File: config.mk
export PLATFORM = asap7
export DESIGN_NAME = hb_system_timer
export DESIGN_NICKNAME = d
export VERILOG_FILES = /design/src/rtl/hb_system_timer_pkg.sv /design/src/rtl/hb_tick_prescaler.sv /design/src/rtl/hb_system_timer.sv
export SDC_FILE = /design/constraint.sdc
export NUM_CORES = 1
export LEC_CHECK = 0
export BUFFER_PORTS_ARGS = -buffer_cell BUFx2_ASAP7_75t_R
export CORE_UTILIZATION = 30
export CORNER = WC
export CTS_CLUSTER_DIAMETER = 25
export DETAILED_ROUTE_END_ITERATION = 8
export GPL_TIMING_DRIVEN = 1
export PLACE_DENSITY = 0.53
export SETUP_SLACK_MARGIN = 20.0
export SYNTH_ARGS = -nofsm -noshare
export SYNTH_HDL_FRONTEND = slang
export SYNTH_HIERARCHICAL = 1
export SYNTH_MINIMUM_KEEP_SIZE = 0
export SYNTH_SLANG_ARGS = --single-unit
File: constraint.sdc
# times in ps, capacitances in fF
create_clock -name hb_clk -period 746 [get_ports hb_clk]
set_clock_uncertainty 20 [all_clocks]
set_input_delay 149.2 -clock hb_clk [delete_from_list [all_inputs] [get_ports hb_clk]]
set_output_delay 149.2 -clock hb_clk [all_outputs]
set_load 1 [all_outputs]
File: src/rtl/hb_system_timer_pkg.sv
// rtl/hb_system_timer_pkg.sv - HB slave bus types and machine timer register addresses
package hb_system_timer_pkg;

  typedef struct packed {
    logic [7:0]  raddr;
    logic [7:0]  waddr;
    logic [31:0] wdata;
  } hb_slave_t;

  typedef struct packed {
    logic ren;
    logic wen;
  } sel_t;

  localparam logic [7:0] HB_MTIME_LO    = 8'd12;
  localparam logic [7:0] HB_MTIME_HI    = 8'd16;
  localparam logic [7:0] HB_MTIMECMP_LO = 8'd20;
  localparam logic [7:0] HB_MTIMECMP_HI = 8'd24;

endpackage

File: src/rtl/hb_tick_prescaler.sv
// rtl/hb_tick_prescaler.sv - free-running divider producing a one-cycle tick every TICK_DIV clocks
module hb_tick_prescaler #(
  parameter int unsigned TICK_DIV = 12
) (
  input  logic hb_clk,
  input  logic rst_n,
  output logic tick
);

  logic [15:0] r_count;
  logic        w_last;

  assign w_last = (r_count == 16'(TICK_DIV - 1));
  assign tick   = w_last;

  always_ff @(posedge hb_clk or negedge rst_n) begin
    if (!rst_n) begin
      r_count <= '0;
    end else if (w_last) begin
      r_count <= '0;
    end else begin
      r_count <= r_count + 16'd1;
    end
  end

endmodule

File: src/rtl/hb_system_timer.sv
// rtl/hb_system_timer.sv - RISC-V machine timer (mtime/mtimecmp) HB slave with timer interrupt
module hb_system_timer
  import hb_system_timer_pkg::*;
#(
  parameter int unsigned TICK_DIV = 12
) (
  input  logic        hb_clk,
  input  logic        rst_n,
  input  hb_slave_t   xt_hb,
  input  sel_t        sel,
  output logic [31:0] rdata,
  output logic        timer_irq
);

  logic [63:0] r_mtime;
  logic [63:0] r_mtimecmp;
  logic [31:0] r_shadow_hi;
  logic [31:0] r_rdata;
  logic        r_irq;
  logic        w_tick;
  logic [31:0] w_rd_val;

  hb_tick_prescaler #(.TICK_DIV(TICK_DIV)) u_prescaler (
    .hb_clk (hb_clk),
    .rst_n  (rst_n),
    .tick   (w_tick)
  );

  // MTIME_HI returns the half captured by the last MTIME_LO read, keeping LO/HI pairs coherent
  always_comb begin
    w_rd_val = '0;
    case (xt_hb.raddr)
      HB_MTIME_LO:    w_rd_val = r_mtime[31:0];
      HB_MTIME_HI:    w_rd_val = r_shadow_hi;
      HB_MTIMECMP_LO: w_rd_val = r_mtimecmp[31:0];
      HB_MTIMECMP_HI: w_rd_val = r_mtimecmp[63:32];
      default:        w_rd_val = '0;
    endcase
  end

  always_ff @(posedge hb_clk or negedge rst_n) begin
    if (!rst_n) begin
      r_mtime     <= '0;
      r_mtimecmp  <= '1;
      r_shadow_hi <= '0;
      r_rdata     <= '0;
      r_irq       <= 1'b0;
    end else begin
      // A software write to either mtime half suppresses that cycle's increment
      if (sel.wen && xt_hb.waddr == HB_MTIME_LO) begin
        r_mtime[31:0] <= xt_hb.wdata;
      end else if (sel.wen && xt_hb.waddr == HB_MTIME_HI) begin
        r_mtime[63:32] <= xt_hb.wdata;
      end else if (w_tick) begin
        r_mtime <= r_mtime + 64'd1;
      end

      if (sel.wen && xt_hb.waddr == HB_MTIMECMP_LO) r_mtimecmp[31:0]  <= xt_hb.wdata;
      if (sel.wen && xt_hb.waddr == HB_MTIMECMP_HI) r_mtimecmp[63:32] <= xt_hb.wdata;

      if (sel.ren) begin
        r_rdata <= w_rd_val;
        if (xt_hb.raddr == HB_MTIME_LO) r_shadow_hi <= r_mtime[63:32];
      end

      r_irq <= (r_mtime >= r_mtimecmp);
    end
  end

  assign rdata     = r_rdata;
  assign timer_irq = r_irq;

endmodule

### Word level (Yosys, flattened, before mapping)

Cells that the tools add are included.

* magnitude comparators: 1
* bitwise logic cells: 1
* muxes and demuxes: 6
* eq/ne operators: 10
* reduce and logical (&&, ||, !) cells: 9
* $add $sub $neg: 2

Operators by type and width (number)
* 32-bit case mux with 4 select lines: 1
* 32-bit 2-to-1 mux: 3
* 64-bit by 1-bit adder with 64-bit output, second input constant: 1
* 64-bit greater-or-equal comparator: 1
* 64-bit 2-to-1 mux: 1
* 8-bit by 5-bit == test with 1-bit output, second input constant: 6
* 16-bit by 1-bit adder with 16-bit output, second input constant: 1
* 16-bit by 4-bit == test with 1-bit output, second input constant: 1
* 8-bit by 4-bit == test with 1-bit output, second input constant: 2
* 16-bit 2-to-1 mux: 1
* 2-bit AND reduction: 3
* 1-bit logical AND: 4
* 2-bit nonzero test: 2
* 2-bit inequality test, second input constant: 1
* 1-bit NOT: 1

* flip-flop bits (word level): 209
* output and inout bits: 33
* input port bits: 52
* word-level logic and storage cells: 37

### Longest topological paths before layout

Gate-level depths: netlist of the first run.

* depth after elaboration: 4
* depth in mapped cells: 10
* mapped depth without buffers: 10

### Modules after synthesis

Netlist of the first run, hierarchy kept.

By module, submodules not included
* hb_system_timer: sequential area each 73.162 um^2, cells an instance 1351, instances 1, area each 184.860 um^2
* hb_tick_prescaler: sequential area each 6.065 um^2, cells an instance 58, instances 1, area each 10.585 um^2

### Worst setup path before layout of the first run

Ideal clock, no wire load.

* path kind: register to register
* start: register r_mtime[19]
* end: register r_mtime[44]
* cell stages (with the launch flop): 10
* arrival: 624.9 ps
* setup slack: 90.6 ps
* buffers on the path: 2
* library setup time: 10.6 ps
* cells stage by stage: DFFASRHQNx1 > BUFx6f > OR4x2 > OR5x1 > OR4x1 > OR5x1 > OR4x1 > OR3x1 > OA211x2 > BUFx6f

* longest elaborated chain between the ends: 3

RTL lines
* start: declaration: RTL line hb_system_timer.sv:15 `logic [63:0] r_mtime;`
* start signal: assignment: RTL line hb_system_timer.sv:51 `r_mtime[31:0] <= xt_hb.wdata;`
* start signal: assignment: RTL line hb_system_timer.sv:55 `r_mtime <= r_mtime + 64'd1;`
* 64-bit by 1-bit adder with 64-bit output: RTL line hb_system_timer.sv:55
* 64-bit 2-to-1 mux: RTL line hb_system_timer.sv:54 `end else if (w_tick) begin`
* 32-bit 2-to-1 mux: RTL line hb_system_timer.sv:52 `end else if (sel.wen && xt_hb.waddr == HB_MTIME_HI) begin`

No other way between the ends. The select of a mux whose other input is x is not followed.
A chain may end at the register's enable or synchronous reset.

### Worst setup path in the final report of the first run

Same ends and word-level chain as after synthesis.

==> metrics.yaml, run 1 <==
place:
  place_congestion: 0.5925
  dpl.hpwl_um: 3805
  portBuffers: 84
  numPlacedInstances: 1888
clock_tree:
  clk_latency_ps: 125
  numCtsBuffers: 15
  cts_root_buffer: "BUFx8"
  cts_setup_buffers: 0
  htreeDepth: 1
  cts.clk_slew.worst_paths_ps: 21
  hold_buffers: 0
  clkSinkCount: 209
  tritoncts: "done"
  cts_buffer_depth: 3
  cts.repair.resized: 0
finish:
  fin_cells: 1912
  ff_latch_area_um2: 79.23
  drive_above_1_share_pct: 33.11
  multiInputGateArea_um2: 102.7
  layout_common_cells: "OA21x2, DFFASRHQNx1, TIEHIx1"
  fillCellCount: 3172
  area_delta_synth_final_pct: 12.67
  layout.nets: 1721
  n_antenna_cell: 0
  final_common_cell: "OA21x2"
yosys:
  ys_types: 41
  yosys-top-cells-area: "DFFASRHQNx1, OA21x2, NAND2x1"
  syn_avg_cell_area_um2: 0.1387
  netlist_instances: 1409
  ys_ff_latch: 209
  synth_top_area_share_pct: 40.54
  yosys_warnings: 33
  synthFlopType: "DFFASRHQNx1"
  postSynth.asyncResetShare_pct: 100.0
  synth_seq_area_share_pct: 40.54
  yosys.area.top_type: "DFFASRHQNx1"
  synthesis.area_um2: 195.4
floorplanning:
  core_area_um2: 646.9
  die_area_um2: 757.6
  ios: 85
  fp-row-count: 94
  die_x_um: 27.52
  initial_core_util_pct: 30.21
  die_h_um: 27.52
routing:
  wirelength_m2_um: 2170
  wl_um: 5258
  drcViolationCount: 0
  m4WireLength_um: 396
  drtIter0Drc: 408
  m3_length_um: 2602
  post_drt_via_cell_ratio: 7.844
  vias: 14997
  ant_nets: 0
  wl_per_cell_um: 2.750
  first_pass_iters: 4
run:
  cap_violations: 0
sta:
  fmax_mhz: 1540
  setup_viol: 0
  tns_ps: 0
  tightest_slew_ps: 239.6
  fin_crit_ps: 649.4
  slew-limit-headroom_pct: 25.12
  hold_viol: 0
  maxSlewViolCount: 0
  min_period_over_period_pct: 87.04
  rsz0062_at_grt: "false"
setup_path:
  crit_slowest_cell: "DFFASRHQNx1"
  cp_max_fo: 5
  reg2regPathDepth: 7
  start_kind: "flip-flop"
  reg2reg_to: "r_mtime[44]$_DFFE_PN0P_"
  worstSetupEndpointType: "flip-flop"
  cp-startpoint: "r_mtime[19]$_DFFE_PN0P_"
  rrSetupSlack_ps: 97
  crit_type: "reg2reg"
  timing.rr.start: "r_mtime[19]$_DFFE_PN0P_"
  worstPathArrival_ps: 738
  cp_data_required_time_ps: 834
  path_cells: "OR4x2, OR5x1, OR4x1, OR5x1, OR4x1, OR3x1, OA211x2"
  max_stage_delay_ps: 114
grt:
  grt_usage_pct: 8.158
  overflow: 0
  grt_start_max_net_pins: 65
  grt_pass1_wl_um: 7839
  grt_pass1_vias: 13048
power:
  p_leak_nw: 2448
  peakVddDrop_mv: 1.616
  p_per_area_nw_per_um2: 2326
min_path:
  hold_path_class: "in2async"
outcome:
  status: "completed"
-- stage by stage --
step	hold WS [ps]	setup slack [ps]	cell area [um2]	power, W	util (%)
floorplan	60.38	90.56	204.5	0.0002826	-
global placement	62.54	95.94	214.5	0.0003056	33.16
detailed placement	63.78	95.55	214.5	0.0003060	33.16
CTS	24.05	103.2	220.2	0.0005169	34.04
global route	18.87	89.49	220.2	0.0005300	34.04
finish	23.45	96.65	220.2	0.0005122	34.04
-- metal layers --
| metal | share of wire, % | GRT usage, % |
|---|---|---|
| M2 | 41 | 20.35 |
| M3 | 49 | 16.77 |
| M4 | 7.5 | 1.488 |
| M5 | 1.7 | 1.004 |
| M6 | 0 | 0 |
| M7 | 0 | 0 |
-- Yosys cell counts, types with 7 or more instances --
cell type,count
AND3x1,23
OAI21x1,59
AO21x1,104
AOI21x1,24
AND4x1,20
OR4x1,40
INVx1,129
AO32x1,9
DFFASRHQNx1,209
OA21x2,259
NOR2x1,38
AO22x1,31
OA211x2,17
XNOR2x2,37
AND5x1,7
OR5x1,18
XOR2x2,17
AND2x2,16
NAND2x1,114
OR3x1,53
BUFx2,89
MAJx2,8
OR2x2,17
OR4x2,7
AO221x1,10
AOI22x1,16
-- cell families after synthesis --
logic type | count (synthesis) | share of synthesized area [%]
other | 2 | 0.04476
buffers and inverters | 229 | 6.848
xor gates and xnor gates | 54 | 4.431
adders and majority gates | 8 | 0.5371
DFF | 209 | 40.54
and+or+nand+nor | 361 | 17.33
AOI/OAI and AO/OA | 546 | 30.27
-- worst max path at each step --
| stage | cells past startpoint | slack [ps] | to |
|---|---|---|---|
| final | 7 | 97 | r_mtime[44]$_DFFE_PN0P_ |
| after global routing | 7 | 89 | r_mtime[44]$_DFFE_PN0P_ |
| after CTS | 7 | 103 | r_mtime[44]$_DFFE_PN0P_ |
| after detailed placement | 8 | 96 | r_shadow_hi[4]$_DFFE_PN0P_ |
| after global placement | 8 | 96 | r_shadow_hi[7]$_DFFE_PN0P_ |
| after floorplan | 9 | 91 | r_mtime[44]$_DFFE_PN0P_ |
-- critical path, delay by kind of cell, from the launching register on --
kind             cells  cell delay (ps)
AO/OA/AOI/OAI        1               55
flip-flops           1              114
AND/OR/NAND/NOR      6              447
-- area by class of cell --
class | instances | area share [%]
timing repair buffer | 136 | 4.939
inverter | 129 | 2.562
tie | 209 | 4.151
multi-input combinational | 969 | 46.66
sequential | 209 | 35.98
clock inverter | 4 | 0.2979
tap | 236 | 3.125
clock buffer | 20 | 2.291
-- power by group --
part | total [W] | internal, W | leakage, nW | switching (W)
Clock | 0.000211 | 0.000112 | 114 | 0.0000983
Combinational | 0.0000720 | 0.0000345 | 1780 | 0.0000357
Sequential | 0.000229 | 0.000218 | 557 | 0.0000110
Total | 0.000512 | 0.000365 | 2450 | 0.000145
-- flip-flops by register name (all words and copies together) (netlist names) --
register / flops
r_mtime: 64
rdata: 32
u_prescaler/r_count: 16
timer_irq: 1
r_shadow_hi: 32
r_mtimecmp: 64
(Power assumes the default switching activity.)
==> run 2: changes to the inputs <==
==> constraint.sdc (replaced) <==
# times in ps, capacitances in fF
create_clock -name hb_clk -period 650 [get_ports hb_clk]
set_clock_uncertainty 20 [all_clocks]
set_input_delay 130 -clock hb_clk [delete_from_list [all_inputs] [get_ports hb_clk]]
set_output_delay 130 -clock hb_clk [all_outputs]
set_load 1 [all_outputs]
==> metrics.yaml, run 2 (synthesis results as in run 1) <==
place:
  portBuffers: 84  # unchanged
  numPlacedInstances: 1929  # +2.2%
  place_congestion: 0.5884  # -0.69%
  dpl.hpwl_um: 3906  # +2.6%
  place_area_um2: 217.6  # +1.4%
setup_path:
  cp_data_required_time_ps: 713  # -121 ps
  start_kind: "flip-flop"
  cp_max_fo: 10  # +5
  timing.rr.start: "r_mtime[5]$_DFFE_PN0P_"
  cp-startpoint: "r_mtime[5]$_DFFE_PN0P_"
  reg2regPathDepth: 7  # unchanged
  worstSetupEndpointType: "flip-flop"
  crit_type: "reg2reg"
  worstPathArrival_ps: 683  # -54 ps
  rrSetupSlack_ps: 30  # -67 ps
  reg2reg_to: "r_mtime[58]$_DFFE_PN0P_"
power:
  p_per_area_nw_per_um2: 2661  # +14%
  p_leak_nw: 2528  # +3.3%
  peakVddDrop_mv: 1.628  # +0.74%
sta:
  fin_crit_ps: 620.2  # -29.19 ps
  slew-limit-headroom_pct: 26.53  # +1.4 points
  setup_viol: 0  # unchanged
  maxSlewViolCount: 0  # unchanged
  hold_viol: 0  # unchanged
  min_period_over_period_pct: 95.41  # +8.4 points
  rsz0062_at_grt: "false"
  fmax_mhz: 1612  # +4.7%
  tightest_slew_ps: 235.1  # -4.492 ps
  tns_ps: 0  # unchanged
floorplanning:
  die_x_um: 27.52  # unchanged
  die_h_um: 27.52  # unchanged
  core_area_um2: 646.9  # unchanged
  die_area_um2: 757.6  # unchanged
  ios: 85  # unchanged
  fp-row-count: 94  # unchanged
  initial_core_util_pct: 30.21  # unchanged
clock_tree:
  htreeDepth: 1  # unchanged
  cts_root_buffer: "BUFx8"
  clkSinkCount: 209  # unchanged
  tritoncts: "done"
  cts_buffer_depth: 3  # unchanged
  clk_latency_ps: 119  # -6 ps
  numCtsBuffers: 15  # unchanged
  cts.clk_slew.worst_paths_ps: 22  # about the same
finish:
  final_common_cell: "OA21x2"
  area_delta_synth_final_pct: 14.20
  layout.nets: 1763  # +2.4%
  layout_common_cells: "OA21x2, DFFASRHQNx1, TIEHIx1"
  n_antenna_cell: 0  # unchanged
  fin_cells: 1953  # +2.1%
  drive_above_1_share_pct: 34.71  # +1.6 points
  largestRegisters: "r_mtime (64), r_mtimecmp (64)"
  fin_area_um2: 223.2  # +1.4%
routing:
  first_pass_iters: 4  # unchanged
  post_drt_via_cell_ratio: 7.778  # -0.83%
  wl_per_cell_um: 2.729  # -0.76%
  ant_nets: 0  # unchanged
  vias: 15191  # +1.3%
  drtIter0Drc: 360  # -12%
  drcViolationCount: 0  # unchanged
  wl_um: 5330  # +1.4%
grt:
  grt_pass1_vias: 13255  # +1.6%
  busiest_layer: "M2"
  overflow: 0  # unchanged
  use_m2_pct: 20.36  # about the same
  use_m3_pct: 17.04  # +0.26 points
  grt_usage_pct: 8.255  # +0.097 points
  grt_pass1_wl_um: 7914  # +0.96%
  grt_start_max_net_pins: 70  # +7.7%
  use_m4_pct: 1.412  # -0.076 points
outcome:
  status: "completed"
run:
  cap_violations: 0  # unchanged
min_path:
  hold_path_class: "in2async"
## run 2: layout make-up
cell class | instances | area (um2)
Multi-Input combinational cell | 969 | 102.7
Sequential cell | 209 | 79.23
Clock inverter | 1 | 0.07290
Clock buffer | 22 | 5.482
Tie cell | 209 | 9.142
Fill cell | 3163 | 423.7
Timing Repair Buffer | 178 | 14.00
Tap cell | 236 | 6.882
Inverter | 129 | 5.642
## run 2: power breakdown
group	switching (W)	leakage, nW	internal (W)
sequential	0.0000105	557	0.000250
combinational	0.0000437	1850	0.0000413
clock	0.000109	117	0.000137
## run 2: what timing repair did
| item | in CTS | in global routing |
|---|---|---|
| hold buffers | 0 | 1 |
| setup buffers | 0 | 0 |
| resized for setup | 0 | 0 |
| hold endpoints to repair | 0 | 5 |
## run 2: metal layers
| layer | wire [um] | vias up |
|---|---|---|
| M2 | 2149 | 8919 |
| M5 | 121 | 0 |
| M4 | 404 | 101 |
| M7 | 0 | - |
| M3 | 2655 | 804 |
| M6 | 0 | 0 |
| M1 | - | 5367 |
## run 2: worst max-delay path by stage
stage / slack (ps) / cells after the start / endpoint
3_3_place_gp: 51 / 7 / timer_irq$_DFF_PN0_
6_report: 30 / 7 / r_mtime[58]$_DFFE_PN0P_
2_1_floorplan: 18 / 9 / r_mtime[44]$_DFFE_PN0P_
4_1_cts: 39 / 7 / r_mtime[58]$_DFFE_PN0P_
5_1_grt: 23 / 7 / r_mtime[50]$_DFFE_PN0P_
3_5_place_dp: 47 / 7 / r_mtime[58]$_DFFE_PN0P_
## run 2: worst max-delay path: stages (launching register included)
cell and delay (ps):
DFFASRHQNx1 103, OR3x1 66, OR3x1 86, OR4x1 90
OR3x1 94, OR4x1 75, OAI21x1 15, AO21x1 31
## run 2: stage by stage
step           hold WS (ps)  utilization (%)  setup WS [ps]   power, W
6_report              23.51            34.50          29.84  0.0005938
5_1_grt               16.02            34.50          23.04  0.0006129
4_1_cts               4.525            34.49          39.02  0.0005973
3_5_place_dp          63.94            33.63          47.33  0.0003530
3_3_place_gp          63.09            33.63          50.95  0.0003526
2_1_floorplan         60.38                -          18.10  0.0003240
==> run 3: changes to the inputs <==
--- a/config.mk
+++ b/config.mk
@@ -8,11 +8,13 @@
 export BUFFER_PORTS_ARGS = -buffer_cell BUFx2_ASAP7_75t_R
 export CORE_UTILIZATION = 30
 export CORNER = WC
+export CTS_BUF_LIST = BUFx8_ASAP7_75t_R
 export CTS_CLUSTER_DIAMETER = 25
 export DETAILED_ROUTE_END_ITERATION = 8
 export GPL_TIMING_DRIVEN = 1
-export PLACE_DENSITY = 0.53
+export PLACE_DENSITY = 0.54
 export SETUP_SLACK_MARGIN = 20.0
+export SLEW_MARGIN = 20
 export SYNTH_ARGS = -nofsm -noshare
 export SYNTH_HDL_FRONTEND = slang
 export SYNTH_HIERARCHICAL = 1
==> metrics.yaml, run 3 (synthesis results as in run 1) <==
outcome:
  status: "completed"
grt:
  grt_usage_pct: 8.200  # -0.055 points
  grt_start_max_net_pins: 65  # -7.1%
  grt_pass1_vias: 13410  # +1.2%
  overflow: 0  # unchanged
  grt_pass1_wl_um: 7888  # -0.33%
clock_tree:
  tritoncts: "done"
  cts_buffer_depth: 3  # unchanged
  cts_root_buffer: "BUFx8"
  numCtsBuffers: 29  # +14
  htreeDepth: 1  # unchanged
  cts_setup_buffers: 0  # unchanged
  cts.clk_slew.worst_paths_ps: 21  # about the same
  clkSinkCount: 209  # unchanged
  clk_latency_ps: 124  # +5 ps
floorplanning:
  initial_core_util_pct: 30.21  # unchanged
  die_x_um: 27.52  # unchanged
  die_area_um2: 757.6  # unchanged
  fp-row-count: 94  # unchanged
  die_h_um: 27.52  # unchanged
  ios: 85  # unchanged
  core_area_um2: 646.9  # unchanged
sta:
  setup_viol: 0  # unchanged
  hold_slack_ps: 13.03  # -10.49 ps
  min_period_over_period_pct: 95.14  # -0.27 points
  fmax_mhz: 1617  # +0.28%
  fin_crit_ps: 618.4  # -1.750 ps
  tns_ps: 0  # unchanged
  setup_slack_ps: 31.59  # +1.750 ps
  slew-limit-headroom_pct: 31.08  # +4.6 points
  maxSlewViolCount: 0  # unchanged
  tightest_slew_ps: 220.5  # -14.57 ps
  rsz0062_at_grt: "false"
  hold_viol: 0  # unchanged
routing:
  post_drt_via_cell_ratio: 7.718  # -0.78%
  drtIter0Drc: 348  # -3.3%
  drcViolationCount: 0  # unchanged
  vias: 15297  # +0.70%
  wl_um: 5297  # -0.62%
  ant_nets: 0  # unchanged
  first_pass_iters: 4  # unchanged
  wl_per_cell_um: 2.673  # -2.1%
finish:
  fin_util_pct: 34.77  # +0.26 points
  area_delta_synth_final_pct: 15.07
  layout_common_cells: "OA21x2, DFFASRHQNx1, TIEHIx1"
  final_common_cell: "OA21x2"
  layout.nets: 1780  # +0.96%
  multiInputGateArea_um2: 102.7  # unchanged
  n_antenna_cell: 0  # unchanged
  ff_latch_area_um2: 79.23  # unchanged
  fillCellCount: 3151  # -0.38%
  largestRegisters: "r_mtime (64), r_mtimecmp (64)"
  drive_above_1_share_pct: 35.05  # +0.34 points
min_path:
  hold_path_class: "in2async"
setup_path:
  cp_data_required_time_ps: 721  # +8 ps
  cp_max_fo: 10  # unchanged
  worstPathArrival_ps: 689  # +6 ps
  reg2reg_to: "r_mtime[60]$_DFFE_PN0P_"
  start_kind: "flip-flop"
  worstSetupEndpointType: "flip-flop"
  timing.rr.start: "r_mtime[5]$_DFFE_PN0P_"
  crit_type: "reg2reg"
  rrSetupSlack_ps: 32  # +2 ps
  reg2regPathDepth: 7  # unchanged
power:
  clkPwrFrac_pct: 42.3  # +0.9 points
  switchingPower_w: 0.0001645  # +0.89%
  peakVddDrop_mv: 1.130  # -31%
  pwr-share-comb_pct: 14.5  # about the same
  p_leak_nw: 2548  # +0.79%
  netSwitchingFraction_pct: 27.27  # -0.20 points
  pwr-share-seq_pct: 43.2  # -0.8 points
  p_int_w: 0.0004364  # +1.9%
  p_per_area_nw_per_um2: 2683  # +0.85%
place:
  place_congestion: 0.5935  # +0.87%
  dpl.hpwl_um: 3861  # -1.1%
  dp_slack_ps: 42.99  # -4.338 ps
  portBuffers: 84  # unchanged
run:
  cap_violations: 0  # unchanged
[run 3: cell types whose count changed in the layout (fill, tap and decap cells not counted)]
cell and delta:
BUFx10 -3, BUFx16f -12, BUFx3 -4, BUFx5 +1, BUFx6f +4, BUFx8 +30
INVx1 +13
[run 3: how the worst max path moves through the flow]
stage / depth (start not counted) / slack [ps] / endpoint / startpoint
detailed placement: 9 / 43 / r_mtime[56]$_DFFE_PN0P_ / xt_hb[32]
global placement: 9 / 41 / r_mtime[56]$_DFFE_PN0P_ / xt_hb[32]
CTS: 7 / 39 / r_mtime[60]$_DFFE_PN0P_ / r_mtime[5]$_DFFE_PN0P_
global route: 7 / 21 / r_mtime[60]$_DFFE_PN0P_ / r_mtime[5]$_DFFE_PN0P_
finish: 7 / 32 / r_mtime[60]$_DFFE_PN0P_ / r_mtime[5]$_DFFE_PN0P_
floorplan: 9 / 18 / r_mtime[44]$_DFFE_PN0P_ / r_mtime[18]$_DFFE_PN0P_
[run 3: area by class of cell]
cell class | count | share of cell area, %
Sequential cell | 209 | 35.23
Clock inverter | 14 | 0.2853
Tap cell | 236 | 3.060
Inverter | 129 | 2.509
Clock buffer | 35 | 2.723
Tie cell | 209 | 4.065
Timing Repair Buffer | 181 | 6.444
Multi-Input combinational cell | 969 | 45.69
[run 3: power by group through the flow]
stage / Clock, W / Sequential [W] / Combinational (W)
after floorplan: 0 / 0.000266 / 0.0000584
after global placement: 0 / 0.000266 / 0.0000868
after detailed placement: 0 / 0.000266 / 0.0000873
after CTS: 0.000259 / 0.000261 / 0.0000878
after global routing: 0.000271 / 0.000262 / 0.0000929
final: 0.000255 / 0.000261 / 0.0000875
[run 3: what timing repair did]
item                                   4_1_cts  5_1_grt
resized for setup                            0        0
setup endpoints to repair                    0        0
endpoints found under the hold margin       11        0
hold buffers                                 1        0
[run 3: worst max-delay path, stage by stage (launching register included)]
cell and delay [ps]:
DFFASRHQNx1 101, OR3x1 66, OR3x1 88, OR4x1 87, OR3x1 96, OR4x1 78
OAI21x1 15, AO21x1 31
[run 3: routing by layer]
layer  GRT usage, %  routed length (um)
M5            1.671                 145
M3            16.72                2618
M6                0                   0
M7                0                   0
M4            1.974                 458
M2            19.58                2074
[run 3: per-stage QoR]
stage / power, W / instances / cell area, um2
final: 0.0006035 / 1982 / 224.9
after global routing: 0.0006254 / 1982 / 224.9
after CTS: 0.0006080 / 1982 / 224.9
after detailed placement: 0.0003533 / 1932 / 218.1
after global placement: 0.0003528 / 1932 / 218.1
after floorplan: 0.0003240 / 1616 / 204.5
